File: config.mk
export PLATFORM = ihp-sg13g2
export DESIGN_NAME = mc_ctrl
export DESIGN_NICKNAME = d
export VERILOG_FILES = /design/src/rtl/mc_ctrl_pkg.sv /design/src/rtl/mc_wait_timer.sv /design/src/rtl/mc_ctrl.sv
export SDC_FILE = /design/constraint.sdc
export NUM_CORES = 1
export LEC_CHECK = 0
export ABC_AREA = 1
export BUFFER_PORTS_ARGS = -buffer_cell sg13g2_buf_2
export CAP_MARGIN = 20
export CORE_AREA = 20 20 83 86
export DETAILED_ROUTE_END_ITERATION = 10
export DIE_AREA = 0 0 103 106
export PLACE_DENSITY = 0.89
export SETUP_SLACK_MARGIN = 0.5
export SYNTH_ARGS = -nofsm -noshare
export SYNTH_HDL_FRONTEND = slang
export SYNTH_HIERARCHICAL = 1
export SYNTH_SLANG_ARGS = --single-unit
File: constraint.sdc
create_clock -name clk -period 3.8 [get_ports clk]
set_clock_uncertainty 0.15 [all_clocks]
set_input_delay 0 -clock clk [delete_from_list [all_inputs] [get_ports clk]]
set_output_delay 0 -clock clk [all_outputs]
set_load 0.01 [all_outputs]
File: src/rtl/mc_ctrl_pkg.sv
// Shared encodings for the multicycle control sequencer: state enum,
// MIPS opcode/funct constants, ALU op codes and datapath mux selects.
package mc_ctrl_pkg;

  typedef enum logic [3:0] {
    ST_RST      = 4'd0,
    ST_FETCH    = 4'd1,
    ST_DECODE   = 4'd2,
    ST_EXEC_R   = 4'd3,
    ST_EXEC_I   = 4'd4,
    ST_MEM_ADDR = 4'd5,
    ST_MEM_RD   = 4'd6,
    ST_MEM_WR   = 4'd7,
    ST_WB_R     = 4'd8,
    ST_WB_I     = 4'd9,
    ST_WB_MEM   = 4'd10,
    ST_BRANCH   = 4'd11,
    ST_JUMP     = 4'd12,
    ST_TRAP     = 4'd13
  } state_e;

  // Primary opcodes (IR[31:26])
  localparam logic [5:0] OP_RTYPE  = 6'h00;
  localparam logic [5:0] OP_REGIMM = 6'h01;
  localparam logic [5:0] OP_J      = 6'h02;
  localparam logic [5:0] OP_JAL    = 6'h03;
  localparam logic [5:0] OP_BEQ    = 6'h04;
  localparam logic [5:0] OP_BNE    = 6'h05;
  localparam logic [5:0] OP_BLEZ   = 6'h06;
  localparam logic [5:0] OP_BGTZ   = 6'h07;
  localparam logic [5:0] OP_ADDIU  = 6'h09;
  localparam logic [5:0] OP_SLTI   = 6'h0A;
  localparam logic [5:0] OP_SLTIU  = 6'h0B;
  localparam logic [5:0] OP_ANDI   = 6'h0C;
  localparam logic [5:0] OP_ORI    = 6'h0D;
  localparam logic [5:0] OP_XORI   = 6'h0E;
  localparam logic [5:0] OP_LUI    = 6'h0F;
  localparam logic [5:0] OP_LB     = 6'h20;
  localparam logic [5:0] OP_LH     = 6'h21;
  localparam logic [5:0] OP_LW     = 6'h23;
  localparam logic [5:0] OP_LBU    = 6'h24;
  localparam logic [5:0] OP_LHU    = 6'h25;
  localparam logic [5:0] OP_SB     = 6'h28;
  localparam logic [5:0] OP_SH     = 6'h29;
  localparam logic [5:0] OP_SW     = 6'h2B;

  // R-type funct codes the sequencer cares about (IR[5:0])
  localparam logic [5:0] FN_SLL  = 6'h00;
  localparam logic [5:0] FN_SRL  = 6'h02;
  localparam logic [5:0] FN_SRA  = 6'h03;
  localparam logic [5:0] FN_JR   = 6'h08;
  localparam logic [5:0] FN_JALR = 6'h09;

  // REGIMM rt selectors
  localparam logic [4:0] RT_BLTZ = 5'd0;
  localparam logic [4:0] RT_BGEZ = 5'd1;

  // alu_op codes
  localparam logic [2:0] ALU_ADD   = 3'd0;
  localparam logic [2:0] ALU_SUB   = 3'd1;
  localparam logic [2:0] ALU_AND   = 3'd2;
  localparam logic [2:0] ALU_OR    = 3'd3;
  localparam logic [2:0] ALU_XOR   = 3'd4;
  localparam logic [2:0] ALU_SLT   = 3'd5;
  localparam logic [2:0] ALU_SLTU  = 3'd6;
  localparam logic [2:0] ALU_FUNCT = 3'd7;

  // pc_src
  localparam logic [1:0] PC_ALU    = 2'd0;
  localparam logic [1:0] PC_ALUOUT = 2'd1;
  localparam logic [1:0] PC_JUMP   = 2'd2;
  localparam logic [1:0] PC_REG_A  = 2'd3;

  // alu_src_b
  localparam logic [1:0] SRCB_B       = 2'd0;
  localparam logic [1:0] SRCB_FOUR    = 2'd1;
  localparam logic [1:0] SRCB_IMM     = 2'd2;
  localparam logic [1:0] SRCB_IMM_SH2 = 2'd3;

  // reg_dst
  localparam logic [1:0] DST_RT = 2'd0;
  localparam logic [1:0] DST_RD = 2'd1;
  localparam logic [1:0] DST_RA = 2'd2;

  // mem_to_reg
  localparam logic [1:0] WB_ALUOUT = 2'd0;
  localparam logic [1:0] WB_MDR    = 2'd1;
  localparam logic [1:0] WB_PC     = 2'd2;

  // mem_size
  localparam logic [1:0] MSIZE_WORD = 2'd0;
  localparam logic [1:0] MSIZE_HALF = 2'd1;
  localparam logic [1:0] MSIZE_BYTE = 2'd2;

  function automatic logic is_load(input logic [5:0] o);
    return o inside {OP_LB, OP_LH, OP_LW, OP_LBU, OP_LHU};
  endfunction

  function automatic logic is_store(input logic [5:0] o);
    return o inside {OP_SB, OP_SH, OP_SW};
  endfunction

  function automatic logic is_imm_alu(input logic [5:0] o);
    return o inside {OP_ADDIU, OP_SLTI, OP_SLTIU, OP_ANDI, OP_ORI, OP_XORI, OP_LUI};
  endfunction

  function automatic logic [1:0] mem_size_of(input logic [5:0] o);
    case (o)
      OP_LB, OP_LBU, OP_SB: return MSIZE_BYTE;
      OP_LH, OP_LHU, OP_SH: return MSIZE_HALF;
      default:              return MSIZE_WORD;
    endcase
  endfunction

  // ALU operation for the immediate-arithmetic group
  function automatic logic [2:0] imm_alu_op(input logic [5:0] o);
    case (o)
      OP_SLTI:  return ALU_SLT;
      OP_SLTIU: return ALU_SLTU;
      OP_ANDI:  return ALU_AND;
      OP_ORI:   return ALU_OR;
      OP_XORI:  return ALU_XOR;
      default:  return ALU_ADD;
    endcase
  endfunction

endpackage

File: src/rtl/mc_wait_timer.sv
// Memory-wait watchdog: counts consecutive not-ready cycles spent in a
// waiting state and flags expiry on the cycle the count reaches WAIT_MAX.
module mc_wait_timer #(
  parameter int unsigned WAIT_MAX = 16
) (
  input  logic clk,
  input  logic rst_n,
  input  logic wait_en,
  input  logic mem_ready,
  output logic expired
);

  localparam int unsigned CW = (WAIT_MAX < 2) ? 1 : $clog2(WAIT_MAX);
  localparam logic [CW-1:0] LIMIT = CW'((WAIT_MAX == 0) ? 0 : WAIT_MAX - 1);

  logic [CW-1:0] cnt_q, cnt_d;

  // Count stalled cycles; a completed request or leaving the wait state restarts the count
  always_comb begin
    // NOTE: assign every always_comb output a default first so no path leaves it unassigned (no latch).
    cnt_d = '0;
    if (wait_en && !mem_ready) cnt_d = cnt_q + 1'b1;
  end

  // Expiry is this cycle being the WAIT_MAX-th stall; a ready in the same cycle wins
  assign expired = (WAIT_MAX != 0) && wait_en && !mem_ready && (cnt_q == LIMIT);

  // Counter register with synchronous reset
  always_ff @(posedge clk) begin
    // NOTE: sequential state uses non-blocking assignment so every flop samples pre-edge values.
    if (!rst_n) cnt_q <= '0;
    else        cnt_q <= cnt_d;
  end

endmodule

File: src/rtl/mc_ctrl.sv
// Multicycle control sequencer: walks each instruction through
// fetch/decode/execute/memory/writeback and decodes datapath controls
// from the current state. Illegal opcodes and memory timeouts trap.
module mc_ctrl
  import mc_ctrl_pkg::*;
#(
  parameter int unsigned WAIT_MAX = 16
) (
  input  logic       clk,
  input  logic       rst_n,
  input  logic [5:0] op,
  input  logic [5:0] funct,
  input  logic [4:0] rt,
  input  logic       alu_zero,
  input  logic       rs_zero,
  input  logic       rs_neg,
  input  logic       mem_ready,
  output logic       mem_req,
  output logic       mem_we,
  output logic [1:0] mem_size,
  output logic       mem_sign,
  output logic       ir_write,
  output logic       pc_write,
  output logic [1:0] pc_src,
  output logic       alu_src_a,
  output logic [1:0] alu_src_b,
  output logic [2:0] alu_op,
  output logic       ext_sign,
  output logic       shamt_sel,
  output logic       reg_write,
  output logic [1:0] reg_dst,
  output logic [1:0] mem_to_reg,
  output logic       illegal_op,
  output logic       timeout,
  output logic [3:0] state
);

  state_e state_q, state_d;
  logic   illegal_q, illegal_d;
  logic   timeout_q, timeout_d;
  logic   waiting, expired;
  logic   branch_taken, regimm_bad;

  assign waiting = state_q inside {ST_FETCH, ST_MEM_RD, ST_MEM_WR};

  mc_wait_timer #(.WAIT_MAX(WAIT_MAX)) u_wait_timer (
    .clk      (clk),
    .rst_n    (rst_n),
    .wait_en  (waiting),
    .mem_ready(mem_ready),
    .expired  (expired)
  );

  // Branch condition from opcode (and rt for REGIMM); unknown REGIMM rt is illegal
  always_comb begin
    branch_taken = 1'b0;
    regimm_bad   = 1'b0;
    case (op)
      OP_BEQ:  branch_taken = alu_zero;
      OP_BNE:  branch_taken = !alu_zero;
      OP_BLEZ: branch_taken = rs_neg | rs_zero;
      OP_BGTZ: branch_taken = !rs_neg & !rs_zero;
      OP_REGIMM: begin
        if      (rt == RT_BLTZ) branch_taken = rs_neg;
        else if (rt == RT_BGEZ) branch_taken = !rs_neg;
        else                    regimm_bad   = 1'b1;
      end
      default: ;
    endcase
  end

  // Next-state and sticky trap-cause logic
  always_comb begin
    state_d   = state_q;
    illegal_d = illegal_q;
    timeout_d = timeout_q;
    case (state_q)
      ST_RST:   state_d = ST_FETCH;
      ST_FETCH: begin
        if (mem_ready) begin
          state_d = ST_DECODE;
        end else if (expired) begin
          state_d   = ST_TRAP;
          timeout_d = 1'b1;
        end
      end
      ST_DECODE: begin
        if (op == OP_RTYPE) begin
          state_d = (funct == FN_JR || funct == FN_JALR) ? ST_JUMP : ST_EXEC_R;
        end else if (is_imm_alu(op)) begin
          state_d = ST_EXEC_I;
        end else if (is_load(op) || is_store(op)) begin
          state_d = ST_MEM_ADDR;
        end else if (op inside {OP_BEQ, OP_BNE, OP_BLEZ, OP_BGTZ, OP_REGIMM}) begin
          state_d = ST_BRANCH;
        end else if (op == OP_J || op == OP_JAL) begin
          state_d = ST_JUMP;
        end else begin
          state_d   = ST_TRAP;
          illegal_d = 1'b1;
        end
      end
      ST_EXEC_R:   state_d = ST_WB_R;
      ST_WB_R:     state_d = ST_FETCH;
      ST_EXEC_I:   state_d = ST_WB_I;
      ST_WB_I:     state_d = ST_FETCH;
      ST_MEM_ADDR: state_d = is_load(op) ? ST_MEM_RD : ST_MEM_WR;
      ST_MEM_RD, ST_MEM_WR: begin
        if (mem_ready) begin
          state_d = (state_q == ST_MEM_RD) ? ST_WB_MEM : ST_FETCH;
        end else if (expired) begin
          state_d   = ST_TRAP;
          timeout_d = 1'b1;
        end
      end
      ST_WB_MEM: state_d = ST_FETCH;
      ST_BRANCH: begin
        if (regimm_bad) begin
          state_d   = ST_TRAP;
          illegal_d = 1'b1;
        end else begin
          state_d = ST_FETCH;
        end
      end
      ST_JUMP: state_d = ST_FETCH;
      ST_TRAP: state_d = ST_TRAP;
      default: state_d = ST_RST;
    endcase
  end

  // State and trap-flag registers, synchronous active-low reset
  always_ff @(posedge clk) begin
    if (!rst_n) begin
      state_q   <= ST_RST;
      illegal_q <= 1'b0;
      timeout_q <= 1'b0;
    end else begin
      state_q   <= state_d;
      illegal_q <= illegal_d;
      timeout_q <= timeout_d;
    end
  end

  // Moore decode of datapath controls; FETCH IR/PC writes and BRANCH pc_write gate on inputs
  always_comb begin
    mem_req    = 1'b0;
    mem_we     = 1'b0;
    mem_size   = MSIZE_WORD;
    mem_sign   = 1'b0;
    ir_write   = 1'b0;
    pc_write   = 1'b0;
    pc_src     = PC_ALU;
    alu_src_a  = 1'b0;
    alu_src_b  = SRCB_B;
    alu_op     = ALU_ADD;
    ext_sign   = 1'b0;
    shamt_sel  = 1'b0;
    reg_write  = 1'b0;
    reg_dst    = DST_RT;
    mem_to_reg = WB_ALUOUT;
    case (state_q)
      ST_FETCH: begin
        mem_req   = 1'b1;
        alu_src_b = SRCB_FOUR;
        ir_write  = mem_ready;
        pc_write  = mem_ready;
      end
      ST_DECODE: begin
        alu_src_b = SRCB_IMM_SH2;
        ext_sign  = 1'b1;
      end
      ST_EXEC_R: begin
        alu_src_a = 1'b1;
        alu_op    = ALU_FUNCT;
        shamt_sel = funct inside {FN_SLL, FN_SRL, FN_SRA};
      end
      ST_WB_R: begin
        reg_write = 1'b1;
        reg_dst   = DST_RD;
      end
      ST_EXEC_I: begin
        alu_src_a = 1'b1;
        alu_src_b = SRCB_IMM;
        alu_op    = imm_alu_op(op);
        ext_sign  = op inside {OP_ADDIU, OP_SLTI, OP_SLTIU};
      end
      ST_WB_I: reg_write = 1'b1;
      ST_MEM_ADDR: begin
        alu_src_a = 1'b1;
        alu_src_b = SRCB_IMM;
        ext_sign  = 1'b1;
      end
      ST_MEM_RD: begin
        mem_req  = 1'b1;
        mem_size = mem_size_of(op);
        mem_sign = (op == OP_LB) || (op == OP_LH);
      end
      ST_MEM_WR: begin
        mem_req  = 1'b1;
        mem_we   = 1'b1;
        mem_size = mem_size_of(op);
      end
      ST_WB_MEM: begin
        reg_write  = 1'b1;
        mem_to_reg = WB_MDR;
      end
      ST_BRANCH: begin
        alu_src_a = 1'b1;
        alu_op    = ALU_SUB;
        pc_src    = PC_ALUOUT;
        pc_write  = branch_taken;
      end
      ST_JUMP: begin
        pc_write = 1'b1;
        if (op == OP_RTYPE) begin
          pc_src = PC_REG_A;
          if (funct == FN_JALR) begin
            reg_write  = 1'b1;
            reg_dst    = DST_RD;
            mem_to_reg = WB_PC;
          end
        end else begin
          pc_src = PC_JUMP;
          if (op == OP_JAL) begin
            reg_write  = 1'b1;
            reg_dst    = DST_RA;
            mem_to_reg = WB_PC;
          end
        end
      end
      default: ;
    endcase
  end

  assign illegal_op = illegal_q;
  assign timeout    = timeout_q;
  assign state      = state_q;

endmodule

# Yosys cells after proc, flatten, opt, wreduce, memory -nomap -nowiden
# Index checks and enable logic that the tools add are counted.
dict set report classes {
  n_lt_le_gt_ge 0
  reduce_logical 34
  muxes 52
  n_shift 0
  n_eq_ne 47
  n_mul 0
  div 0
  n_bitwise 3
  addsub 1
}
# cell n
set ops {}
lappend ops {{== test 6 x 4 -> 1 bit (second input constant)} 9}
lappend ops {{== test 6 bit (second input constant)} 8}
lappend ops {{2-to-1 mux 4 bit} 9}
lappend ops {{case mux 4 bit (9 select lines)} 1}
lappend ops {{== test 4 bit (second input constant)} 7}
lappend ops {{== test 6 x 2 -> 1 bit (second input constant)} 4}
lappend ops {{== test 6 x 3 -> 1 bit (second input constant)} 4}
lappend ops {{2-to-1 mux 1 bit} 24}
lappend ops {{== test 4 x 3 -> 1 bit (second input constant)} 4}
lappend ops {{case mux 2 bit (2 select lines)} 4}
lappend ops {{case mux 3 bit (5 select lines)} 1}
lappend ops {{logical NOT 6 bit} 2}
lappend ops {{inequality test 2 bit (second input constant)} 6}
lappend ops {{nonzero test 3 bit} 4}
lappend ops {{OR reduction 3 bit} 4}
lappend ops {{2-to-1 mux 2 bit} 5}
lappend ops {{nonzero test 5 bit} 2}
lappend ops {{case mux 3 bit (3 select lines)} 1}
lappend ops {{== test 4 x 2 -> 1 bit (second input constant)} 2}
lappend ops {{AND reduction 7 bit} 1}
lappend ops {{nonzero test 7 bit} 1}
lappend ops {{== test 6 x 1 -> 1 bit (second input constant)} 1}
lappend ops {{case mux 1 bit (2 select lines)} 3}
lappend ops {{case mux 2 bit (3 select lines)} 1}
lappend ops {{other kinds (20)} 29}
dict set report word_totals {
  latch_bits 0
  ff_bits 10
  output_inout_bits 28
  in_bits 23
  mem_count 0
  ram_bits 0
  word_cells 141
  rom_bits 0
}

# Longest topological paths before layout
# Gate-level depths: netlist (run 1).
dict set report depth {
  word_depth 8
  depth_mapped 15
  ltp_nobuf 15
}

# Hierarchy
# Netlist (run 1), hierarchy kept.
# module seq_area_each_um2 instances area_each_um2 cells_each
set by_module_without_submodules {}
lappend by_module_without_submodules {mc_ctrl 293.9 1 1743.6 173}
lappend by_module_without_submodules {mc_wait_timer 196.0 1 346.6 23}

# Least setup slack after synthesis (run 1)
# Ideal clock, no wire load.
dict set report synth_timing {
  path_kind {register to register}
  start {register state_q[2] (netlist: state[2])}
  end {register state_q[1] (netlist: state[1])}
  synth_period_minus_slack_ns 1.460
  path_buffers 0
  required_ns 3.520
  arrival_ns 1.180
  setup_time_ns 0.130
  stages_incl_launch_ff 12
  path_slack_ns 2.340
  path_cell_list {dfrbpq_1 nand2_2 nor2_2 inv_2 nand2_2 inv_1 nor3_1 inv_1 a21oi_1 nor2_2 nor3_1 a21oi_1}
}
dict set report synth_via {
  elab_chain_len 7
  elab_cells_between_ends 24
  cone_classes {eq/ne: 13; mux: 5; reduce/logical: 6}
}
# element line
set synth_rtl {}
lappend synth_rtl {{start, declared} mc_ctrl.sv:38} ;# state_e state_q, state_d;
lappend synth_rtl {{start signal, assigned} mc_ctrl.sv:138} ;# state_q <= state_d;
lappend synth_rtl {{== test 4 x 1 -> 1 bit or == test 4 x 3 -> 1 bit (tied branches)} mc_ctrl.sv:44} ;# assign waiting = state_q inside {ST_FETCH, ST_MEM_RD, ST_MEM_WR};
lappend synth_rtl {{nonzero test 3 bit *} mc_ctrl.sv:44}
lappend synth_rtl {{logical AND 1 bit * (2 in series)} mc_wait_timer.sv:26} ;# assign expired = (WAIT_MAX != 0) && wait_en && !mem_ready && (cnt_q == LIMIT);
lappend synth_rtl {{via expired} mc_ctrl.sv:41} ;# logic waiting, expired;
lappend synth_rtl {{2-to-1 mux 4 bit *} n/a}
lappend synth_rtl {{2-to-1 mux 4 bit (on tied branches)} n/a}
lappend synth_rtl {{case mux 4 bit (9 select lines) *} mc_ctrl.sv:77} ;# case (state_q)
# The timed path passes the listed nets; every way through them passes the cells marked *.
# A chain may end at the register's enable or synchronous reset.

# Final worst setup path (run 1)
dict set report layout_timing {
  start {register state_q[2] (netlist: state[2])}
  end {output port pc_write}
}
dict set report layout_via {
  elab_chain_len 2
  elab_cells_between_ends 4
  cone_classes {eq/ne: 3; mux: 1}
}
# element line
set layout_rtl {}
lappend layout_rtl {{== test 4 bit or == test 4 x 1 -> 1 bit (tied branches)} mc_ctrl.sv:161} ;# case (state_q)
lappend layout_rtl {{case mux 1 bit (3 select lines) *} mc_ctrl.sv:161}
lappend layout_rtl {{end, declared} mc_ctrl.sv:23} ;# output logic pc_write,
# Mark *: on every way between the ends. The rest lies on a longest branch, timed or not.

==> flow_summary.json, run 1 <==
{
  "outcome": "finished, final reports clean",
  "rows": 16,
  "p_comb_share_pct": 30.5,
  "critPathMaxFanout": 6,
  "synth.area.top_cells": "dfrbpq_1 23%, nor2_1 12%, nand2_1 10%",
  "yosysSeqAreaShare_pct": 23.4,
  "hold_buffers": 2,
  "core_area_mm2": 0.00377,
  "synth_top_area_share_pct": 23.4,
  "clkPwrFrac_pct": 13.4,
  "drt-initial-drc-count": 72,
  "floorplan.die_area_mm2": 0.0109,
  "critical_path.slowest_cell": "dfrbpq_1",
  "power_density_mw_per_mm2": 104,
  "dieWidth_um": 103,
  "drv_slew": 0,
  "final_cell_mix": "53 x buf_2, 34 x nor2_1, 29 x nand2_1",
  "ys.flop_type": "dfrbpq_1",
  "setup_viol": 0,
  "layout_commonest_cell": "buf_2",
  "hold_viol_final": 0,
  "p_leak_nw": 80.1,
  "grt.total_usage_pct": 6.71,
  "cts_tree": "built",
  "swShare_pct": 27.9,
  "post-cts-setup-buffers": 0,
  "antenna_cells": 0,
  "port_buffers": 50,
  "routed_via_density": 5.29,
  "post_dp_cell_area_mm2": 0.00260,
  "route.metal3.wl_um": 2220,
  "max_freq_ghz": 0.582,
  "cp.arrival_ps": 1570,
  "crit_path_max_incr_delay_ps": 270,
  "crit_chain": "nand2_2, nor2_2, inv_2, nand2_2, inv_1, nor3_1, inv_1, a21oi_1, nor2_2, nor2_1, nand2_1, buf_2",
  "fillers": 221,
  "firstDrtPassIters": 4,
  "ys_ff_latch": 10,
  "postRouteAntennaNets": 0,
  "synthCells": 196,
  "grt_pass1_wl_um": 8250,
  "yosysTopAreaCell": "dfrbpq_1",
  "drc": 0,
  "die_y_um": 106,
  "clock-sinks": 10,
  "tightestPinTransition_ps": 252,
  "cap_violations": 0,
  "synth_warnings": 4,
  "synth_cell_types": 26,
  "period_needed_ps": 1720,
  "nets": 284,
  "pwr-share-seq_pct": 56.1,
  "wl_um": 5080,
  "grt_max_degree": 9,
  "fin_crit_sh_pct": 45.2,
  "synthToLayoutAreaGrowth_pct": 27.3,
  "endpoint_kind": "output pin",
  "switching_power_mw": 0.0772,
  "post_drt_wl_per_cell_um": 19.6,
  "syn_avg_cell_area_um2": 10.7,
  "final.setup.worst_slack_ps": 2080,
  "numCtsBuffers": 3,
  "grt_overflow": 0,
  "dp_hpwl_um": 4380,
  "slew_headroom_pct": 89.9,
  "final.hold.worst_slack_ps": 20.3,
  "fin_tns_setup_ps": 0,
  "critPathRequiredTime_ps": 3650,
  "num_vias": 1369,
  "regArea_um2": 490,
  "min_path_type": "in2reg",
  "multi_input_area_mm2": 0.00139,
  "netlist_area_mm2": 0.00209,
  "peakVddDrop_mv": 0.666,
  "cts_max_path_buffers": 2,
  "drt-metal2-wl_um": 2730,
  "rsz0062_at_grt": "false",
  "tap_cells": 0,
  "final_cell_area_mm2": 0.00266,
  "gp_congestion": 0.553,
  "intPower_mw": 0.199,
  "ios": 51,
  "drv_fanout": 0,
  "antenna_found_initial": 0,
  "wl_metal4_um": 134,
  "grt_pass1_vias": 1376,
  "post_cts_resized": 0,
  "start_kind": "register",
  "critPathKind": "reg2out",
  "initial_core_util_pct": 55.4,
  "cts.clk_slew.worst_paths_ps": 60,
  "clkLatencyLatePin_ps": 160,
  "cts_root_buf": "buf_2",
  "post-route-util_pct": 70.5,
  "cts_max_level": 1,
  "post-place-ws_ps": 2200,
  "drive_above_1_share_pct": 35.5
}
-- cell type report --
| class | count | share of cell area [%] |
|---|---|---|
| sequential | 10 | 18.4 |
| multi-input combinational | 155 | 52.3 |
| inverter | 29 | 7.29 |
| clock buffer | 3 | 1.02 |
| tie | 10 | 2.73 |
| timing repair buffer | 52 | 18.3 |
-- synth_stat cells (4+ instances only) --
cell,count
nand2_1,29
nor3_1,9
inv_4,5
nand3_1,9
nor2_1,34
nand2_2,13
o21ai_1,8
nor2_2,12
nand2b_1,4
nor2b_1,7
inv_1,19
inv_2,5
dfrbpq_1,10
a21oi_1,13
-- stage by stage --
stage                     instances  total power, mW
after floorplan                 204            0.206
after global placement          254            0.239
after detailed placement        254            0.240
after CTS                       259            0.278
after global routing            259            0.291
final                           259            0.277
-- kinds of logic after synthesis --
group	count (synthesis)	share of synthesized area [%]
buffers and inverters	29	9.29
and+or+nand+nor	127	53.0
xor gates and xnor gates	2	1.39
AOI/OAI and AO/OA	26	12.1
other	2	0.694
DFF	10	23.4
-- worst max-delay path, delay by kind of cell (launching register included) --
family                 cells  cell delay [ps]
flip-flops                 1              270
buffers and inverters      4              290
AND/OR/NAND/NOR            7              760
AO/OA/AOI/OAI              1              100
-- metal layers --
layer	track usage [%]	share of wire (%)	vias to the layer above
Metal1	-	-	743
Metal2	18.0	54	600
Metal3	9.84	44	26
Metal4	0.322	2.6	0
Metal5	0	0	-
-- flip-flops by register name, indices dropped and copies added, names as in the netlist --
name                cells
state                   4
u_wait_timer/cnt_q      4
illegal_op              1
timeout                 1
-- power by group through the flow --
stage	Combinational [mW]	Sequential, mW	Clock, mW
floorplan	0.0482	0.157	0
global placement	0.0815	0.157	0
detailed placement	0.0823	0.158	0
CTS	0.0841	0.155	0.0390
global route	0.0941	0.155	0.0420
finish	0.0844	0.155	0.0370
-- worst paths after layout --
| check | start | end | slack [ps] | cells past startpoint |
|---|---|---|---|---|
| worst max register to register | state[2] | state[1] | 2130 | 11 |
| worst min register to register | u_wait_timer/cnt_q[0] | u_wait_timer/cnt_q[0] | 150 | 1 |
| worst max-delay path | state[2] | pc_write | 2080 | 12 |
| worst min-delay path | funct[1] | state[3] | 20 | 6 |
Power figures use the tool's default switching activity.
==> run 2: changes to the inputs <==
- ABC_AREA: 1 -> 0
- CORE_AREA: 20 20 83 86 -> unset
- CORE_MARGIN: unset -> 20
- CORE_UTILIZATION: unset -> 51
- DIE_AREA: 0 0 103 106 -> unset
- PLACE_DENSITY: 0.89 -> 0.85
- clock period: 3.8 -> 1.8 ns (I/O delays scaled with it)
==> run 2 against run 1 <==
Effect of this change:
- clock power increased by 140%
- worst setup slack got worse by 1800 ps
- combinational power increased to 2.6 times the previous value
- global-route usage increased by 0.71 points
- wire length increased by 25%
- cell count increased by 5.0%
- register-to-register slack got worse by 1800 ps
- critical endpoint is now mem_req
- highest routed layer is now Metal5
==> flow_summary.json, run 2 <==
{
  "start_kind": "register",
  "drc": 0,
  "hp-start": "mem_ready",
  "post-route-util_pct": 77.4,
  "synth_warnings": 4,
  "clock-sinks": 10,
  "outcome": "finished, final reports clean",
  "num_vias": 1648,
  "final_cell_mix": "59 x buf_2, 30 x buf_1, 18 x o21ai_1",
  "highest_layer": "Metal5",
  "setup_viol": 0,
  "rr_worst_depth": 11,
  "firstDrtPassIters": 4,
  "cts.clk_slew.worst_paths_ps": 60,
  "port_buffers": 50,
  "critPathBufInv": 10,
  "yosysMostFrequentCell": "nand2_1",
  "ys.flop_type": "dfrbpq_1",
  "critPathRequiredTime_ps": 1650,
  "synth_top_area_share_pct": 23.7,
  "max_freq_ghz": 0.666,
  "slew_headroom_pct": 90.4,
  "synthCells": 178,
  "p_leak_nw": 71.6,
  "syn_avg_cell_area_um2": 11.6,
  "hold_path_end": "state[1]",
  "drv_slew": 0,
  "crit_chain": "nor2b_2, nand2_2, a21oi_2, buf_1, buf_1, buf_1, buf_2, buf_2, buf_1, buf_1, buf_1, buf_2, buf_8",
  "antenna_cells": 0,
  "ys_ff_latch": 10,
  "rows": 16,
  "floorplan.die_area_mm2": 0.0107,
  "tap_cells": 0,
  "cts_tree": "built",
  "synthToLayoutAreaGrowth_pct": 43.6,
  "rsz0062_at_grt": "true",
  "numCtsBuffers": 3,
  "cts_max_level": 1,
  "dieWidth_um": 104,
  "netlist_area_mm2": 0.00206,
  "postRouteAntennaNets": 0,
  "period_needed_ps": 1500,
  "cp.arrival_ps": 1350,
  "nets": 296,
  "grt_pass1_wl_um": 8990,
  "critPathKind": "reg2out",
  "peakVddDrop_mv": 3.10,
  "path_delay_family": "buffers and inverters",
  "tightestPinTransition_ps": 240,
  "critical_path.slowest_cell": "dfrbpq_2",
  "crit_top_cell": "buf_1",
  "synth.area.top_cells": "dfrbpq_1 24%, a21oi_1 8.3%, o21ai_1 7.9%",
  "drv_fanout": 0,
  "fin_crit_sh_pct": 83.4,
  "crit_path_max_incr_delay_ps": 200,
  "ys_top_cells_by_count": "20 x nand2_1, 19 x a21oi_1, 18 x nor2_1, 18 x o21ai_1, 14 x nand2b_1",
  "die_y_um": 104,
  "r2r_start": "state[0]",
  "route.metal3.wl_um": 2660,
  "grt_pass1_vias": 1415,
  "drt-metal2-wl_um": 3290,
  "layout_commonest_cell": "buf_2",
  "r2r_slack_ps": 300,
  "fin_tns_setup_ps": 0,
  "drive_above_1_share_pct": 35.3,
  "dp_hpwl_um": 4550,
  "critPathMaxFanout": 2,
  "drt-initial-drc-count": 132,
  "grt.total_usage_pct": 7.42,
  "gp_congestion": 0.562,
  "initial_core_util_pct": 53.9,
  "cts_root_buf": "buf_2",
  "power_density_mw_per_mm2": 209,
  "fillers": 184,
  "endpoint_kind": "output pin",
  "ios": 51,
  "min_path_type": "in2reg",
  "hold_viol_final": 0,
  "core_area_mm2": 0.00383,
  "grt_max_degree": 9,
  "r2r-end": "state[0]",
  "grt_overflow": 0,
  "setup.worst_path.start": "state[0]",
  "wl_um": 6350,
  "routed_via_density": 6.06,
  "wl_metal4_um": 392,
  "clkLatencyLatePin_ps": 160,
  "holdPathStages": 5,
  "yosysSeqAreaShare_pct": 23.7,
  "fin_total_pwr_mw": 0.620,
  "post_drt_wl_per_cell_um": 23.4,
  "yosysTopAreaCell": "dfrbpq_1",
  "cap_violations": 0,
  "antenna_found_initial": 0,
  "cts_max_path_buffers": 2,
  "synth_cell_types": 32
}
-- run 2: cells by family after synthesis --
group           after synthesis  synth area share [%]
simple gates                106                  47.3
compound gates               41                  18.7
buf+inv                      15                  6.77
flops                        10                  23.7
xor+xnor                      4                  2.81
other cells                   2                 0.703
-- run 2: how the worst max path moves through the flow --
stage / to / slack (ps) / cells after the start
CTS: state[0] / 380 / 11
global placement: state[0] / 360 / 11
global route: mem_req / 210 / 13
detailed placement: state[0] / 270 / 11
finish: mem_req / 300 / 13
floorplan: state[0] / 350 / 11
-- run 2: metal layers --
layer	vias up	global-route usage (%)
Metal1	799	-
Metal3	90	10.6
Metal5	-	0
Metal4	4	0
Metal2	755	20.5
-- run 2: cell type report --
| cell class | instances | area, um^2 | area share (%) |
|---|---|---|---|
| Multi-Input combinational cell | 151 | 1500 | 50.6 |
| Timing Repair Buffer | 89 | 806 | 27.2 |
| Sequential cell | 10 | 495 | 16.7 |
| Tie cell | 10 | 72.6 | 2.45 |
| Inverter | 8 | 58.1 | 1.96 |
| Clock buffer | 4 | 34.5 | 1.16 |
-- run 2: metrics by stage --
stage / setup WS [ps] / instances / hold slack, ps / cell area [um^2]
after floorplan: 349 / 186 / -70.4 / 2170
after global placement: 365 / 242 / 43.9 / 2630
after detailed placement: 270 / 242 / 41.0 / 2630
after CTS: 377 / 262 / 36.8 / 2820
after global routing: 209 / 272 / 43.9 / 2960
final: 298 / 272 / 34.7 / 2960
-- run 2: repair_timing --
| item | CTS | global route |
|---|---|---|
| hold endpoints to repair | 10 | 0 |
| hold buffers | 1 | 0 |
| setup endpoints to repair | 17 | 18 |
| cloned | 0 | 0 |
| setup buffers | 15 | 10 |
| pin swaps | 8 | 11 |
| gates resized for setup | 9 | 14 |
-- run 2: worst reg2reg max path, stage delays in order (launching register included) --
cell and delay, ps:
dfrbpq_2 200, nor2b_2 130, nand2_2 80, a21oi_2 90, nor2b_2 140, nand2_2 60, nor2_2 80, nor2b_2 140
nor2_1 60, nor3_2 80, a221oi_1 100, a21oi_1 80
-- run 2: power breakdown --
part / total (mW) / internal (mW) / switching [mW]
clock network: 0.0879 / 0.0394 / 0.0485
logic: 0.217 / 0.0995 / 0.117
registers: 0.315 / 0.311 / 0.00468
==> run 3: changes to the inputs <==
- clock period: 1.8 -> 1.4 ns (I/O delays scaled with it)
==> run 3 against run 2 <==
Effect of this change:
- the run now ends with setup timing unresolved
- core utilization rose by 14 points
- cell count up 7.4%
- clock-buffer cell count unchanged
- critical endpoint is now state[2]
- highest routed layer unchanged
==> flow_summary.json, run 3 (synthesized netlist as in run 2, its figures left out) <==
{
  "peakVddDrop_mv": 3.17,
  "switching_power_mw": 0.297,
  "antenna_found_initial": 0,
  "hold_viol_final": 0,
  "grt_max_degree": 9,
  "drt-metal2-wl_um": 4220,
  "initial_core_util_pct": 53.9,
  "cp.arrival_ps": 1520,
  "port_buffers": 50,
  "critPathRequiredTime_ps": 1290,
  "clock-sinks": 10,
  "post-route-util_pct": 91.7,
  "rows": 16,
  "p_comb_share_pct": 44.2,
  "cts.clk_slew.worst_paths_ps": 80,
  "fin_cells": 292,
  "core_area_mm2": 0.00383,
  "grt_pass1_wl_um": 12200,
  "layout_commonest_cell": "buf_2",
  "clkLatencyLatePin_ps": 180,
  "synthToLayoutAreaGrowth_pct": 70.1,
  "outcome": "complete, but fails checks",
  "ios": 51,
  "tightestPinTransition_ps": 318,
  "dieWidth_um": 104,
  "swShare_pct": 31.2,
  "endpoint_kind": "register",
  "clkPwrFrac_pct": 13.0,
  "drive_above_1_share_pct": 47.3,
  "wl_um": 10500,
  "fillers": 90,
  "final.setup.worst_slack_ps": -236,
  "drc": 0,
  "cap_violations": 0,
  "route.metal3.wl_um": 4120,
  "grt_overflow": 0,
  "critPathKind": "reg2reg",
  "fin_tns_setup_ps": -1500,
  "drv_fanout": 0,
  "drt-initial-drc-count": 359,
  "power_density_mw_per_mm2": 270,
  "grt_pass1_vias": 1749,
  "nets": 316,
  "period_needed_ps": 1640,
  "cts_tree": "built",
  "pwr-share-seq_pct": 42.9,
  "fin_crit_sh_pct": 117,
  "slew_headroom_pct": 87.3,
  "wl_metal4_um": 2010,
  "num_vias": 2121,
  "postRouteAntennaNets": 0,
  "final_cell_mix": "64 x buf_2, 28 x buf_1, 18 x o21ai_1",
  "dp.cells": 252,
  "cts_max_level": 1,
  "start_kind": "register",
  "die_y_um": 104,
  "min_path_type": "in2reg",
  "antenna_cells": 0,
  "rsz0062_at_grt": "true",
  "floorplan.die_area_mm2": 0.0107,
  "highest_layer": "Metal5",
  "firstDrtPassIters": 4,
  "dp_hpwl_um": 4710,
  "p_leak_nw": 63.1,
  "cts_root_buf": "buf_2",
  "grt.total_usage_pct": 10.2,
  "intPower_mw": 0.653,
  "drv_slew": 0,
  "tap_cells": 0,
  "setup_viol": 11,
  "post_drt_wl_per_cell_um": 35.9,
  "routed_via_density": 7.26,
  "numCtsBuffers": 3,
  "critPathMaxFanout": 4,
  "violations": "setup timing",
  "gp_congestion": 0.555,
  "cts_max_path_buffers": 2,
  "max_freq_ghz": 0.611
}
## run 3: cell types whose count changed in the layout (fill, tap and decap cells not counted), moves of 3 or more
cell,change
buf_8,+11
nor2_1,-6
nor2_2,+6
buf_2,+5
buf_4,+4
nor4_1,-4
nor4_2,+4
a21oi_1,-3
a21oi_2,+3
## run 3: area by class of cell
cell class,instances,area (um^2),area share [%]
inverters,8,61.7,1.76
flip-flops and latches,10,497,14.2
repair buffers,109,1240,35.4
multi-input cells,151,1600,45.6
clock buffers,4,34.5,0.981
tie cells,10,72.6,2.07
## run 3: path summary, 6_finish.rpt
| check | slack, ps | endpoint | from | cells after the start |
|---|---|---|---|---|
| worst max register to register | -240 | state[2] | state[0] | 10 |
| worst max-delay path | -240 | state[2] | state[0] | 10 |
| worst min-delay path | 70 | state[1] | op[4] | 5 |
| worst min register to register | 160 | timeout | timeout | 2 |
## run 3: metrics by stage
step                cell area [um^2]  setup slack (ps)  hold slack (ps)  total power, mW
global placement                2710              45.8             42.9            0.632
finish                          3510              -236             71.3            0.950
CTS                             3210              25.2             31.2            0.825
global route                    3510              -297             98.1            0.972
floorplan                       2190             -49.5            -70.4            0.547
detailed placement              2710             0.898             33.4            0.634
## run 3: power by group through the flow
stage	combinational (mW)	clock (mW)	sequential (mW)
after detailed placement	0.220	0	0.414
after floorplan	0.130	0	0.417
after CTS	0.304	0.114	0.407
after global placement	0.218	0	0.414
final	0.419	0.123	0.407
after global routing	0.432	0.134	0.407
## run 3: what timing repair did
action | CTS | global route
endpoints found under the setup margin | 34 | 34
hold buffers | 1 | 0
setup buffers | 24 | 11
pin swaps | 11 | 17
hold endpoints to repair | 10 | 0
gates resized for setup | 39 | 35
## run 3: worst max-delay path, stage by stage (launching register included)
cell and delay (ps):
dfrbpq_2 220, nor2b_2 130, nand2_2 70, a21oi_2 90
nor2b_2 150, nand2_2 70, nor2_2 100, nand2b_1 110
o21ai_1 130, a221oi_1 140, a21oi_1 140
## run 3: metal layers
layer	track usage [%]	vias to the layer above
Metal4	0.825	36
Metal1	-	838
Metal3	13.9	299
Metal2	28.2	948
Metal5	0	-
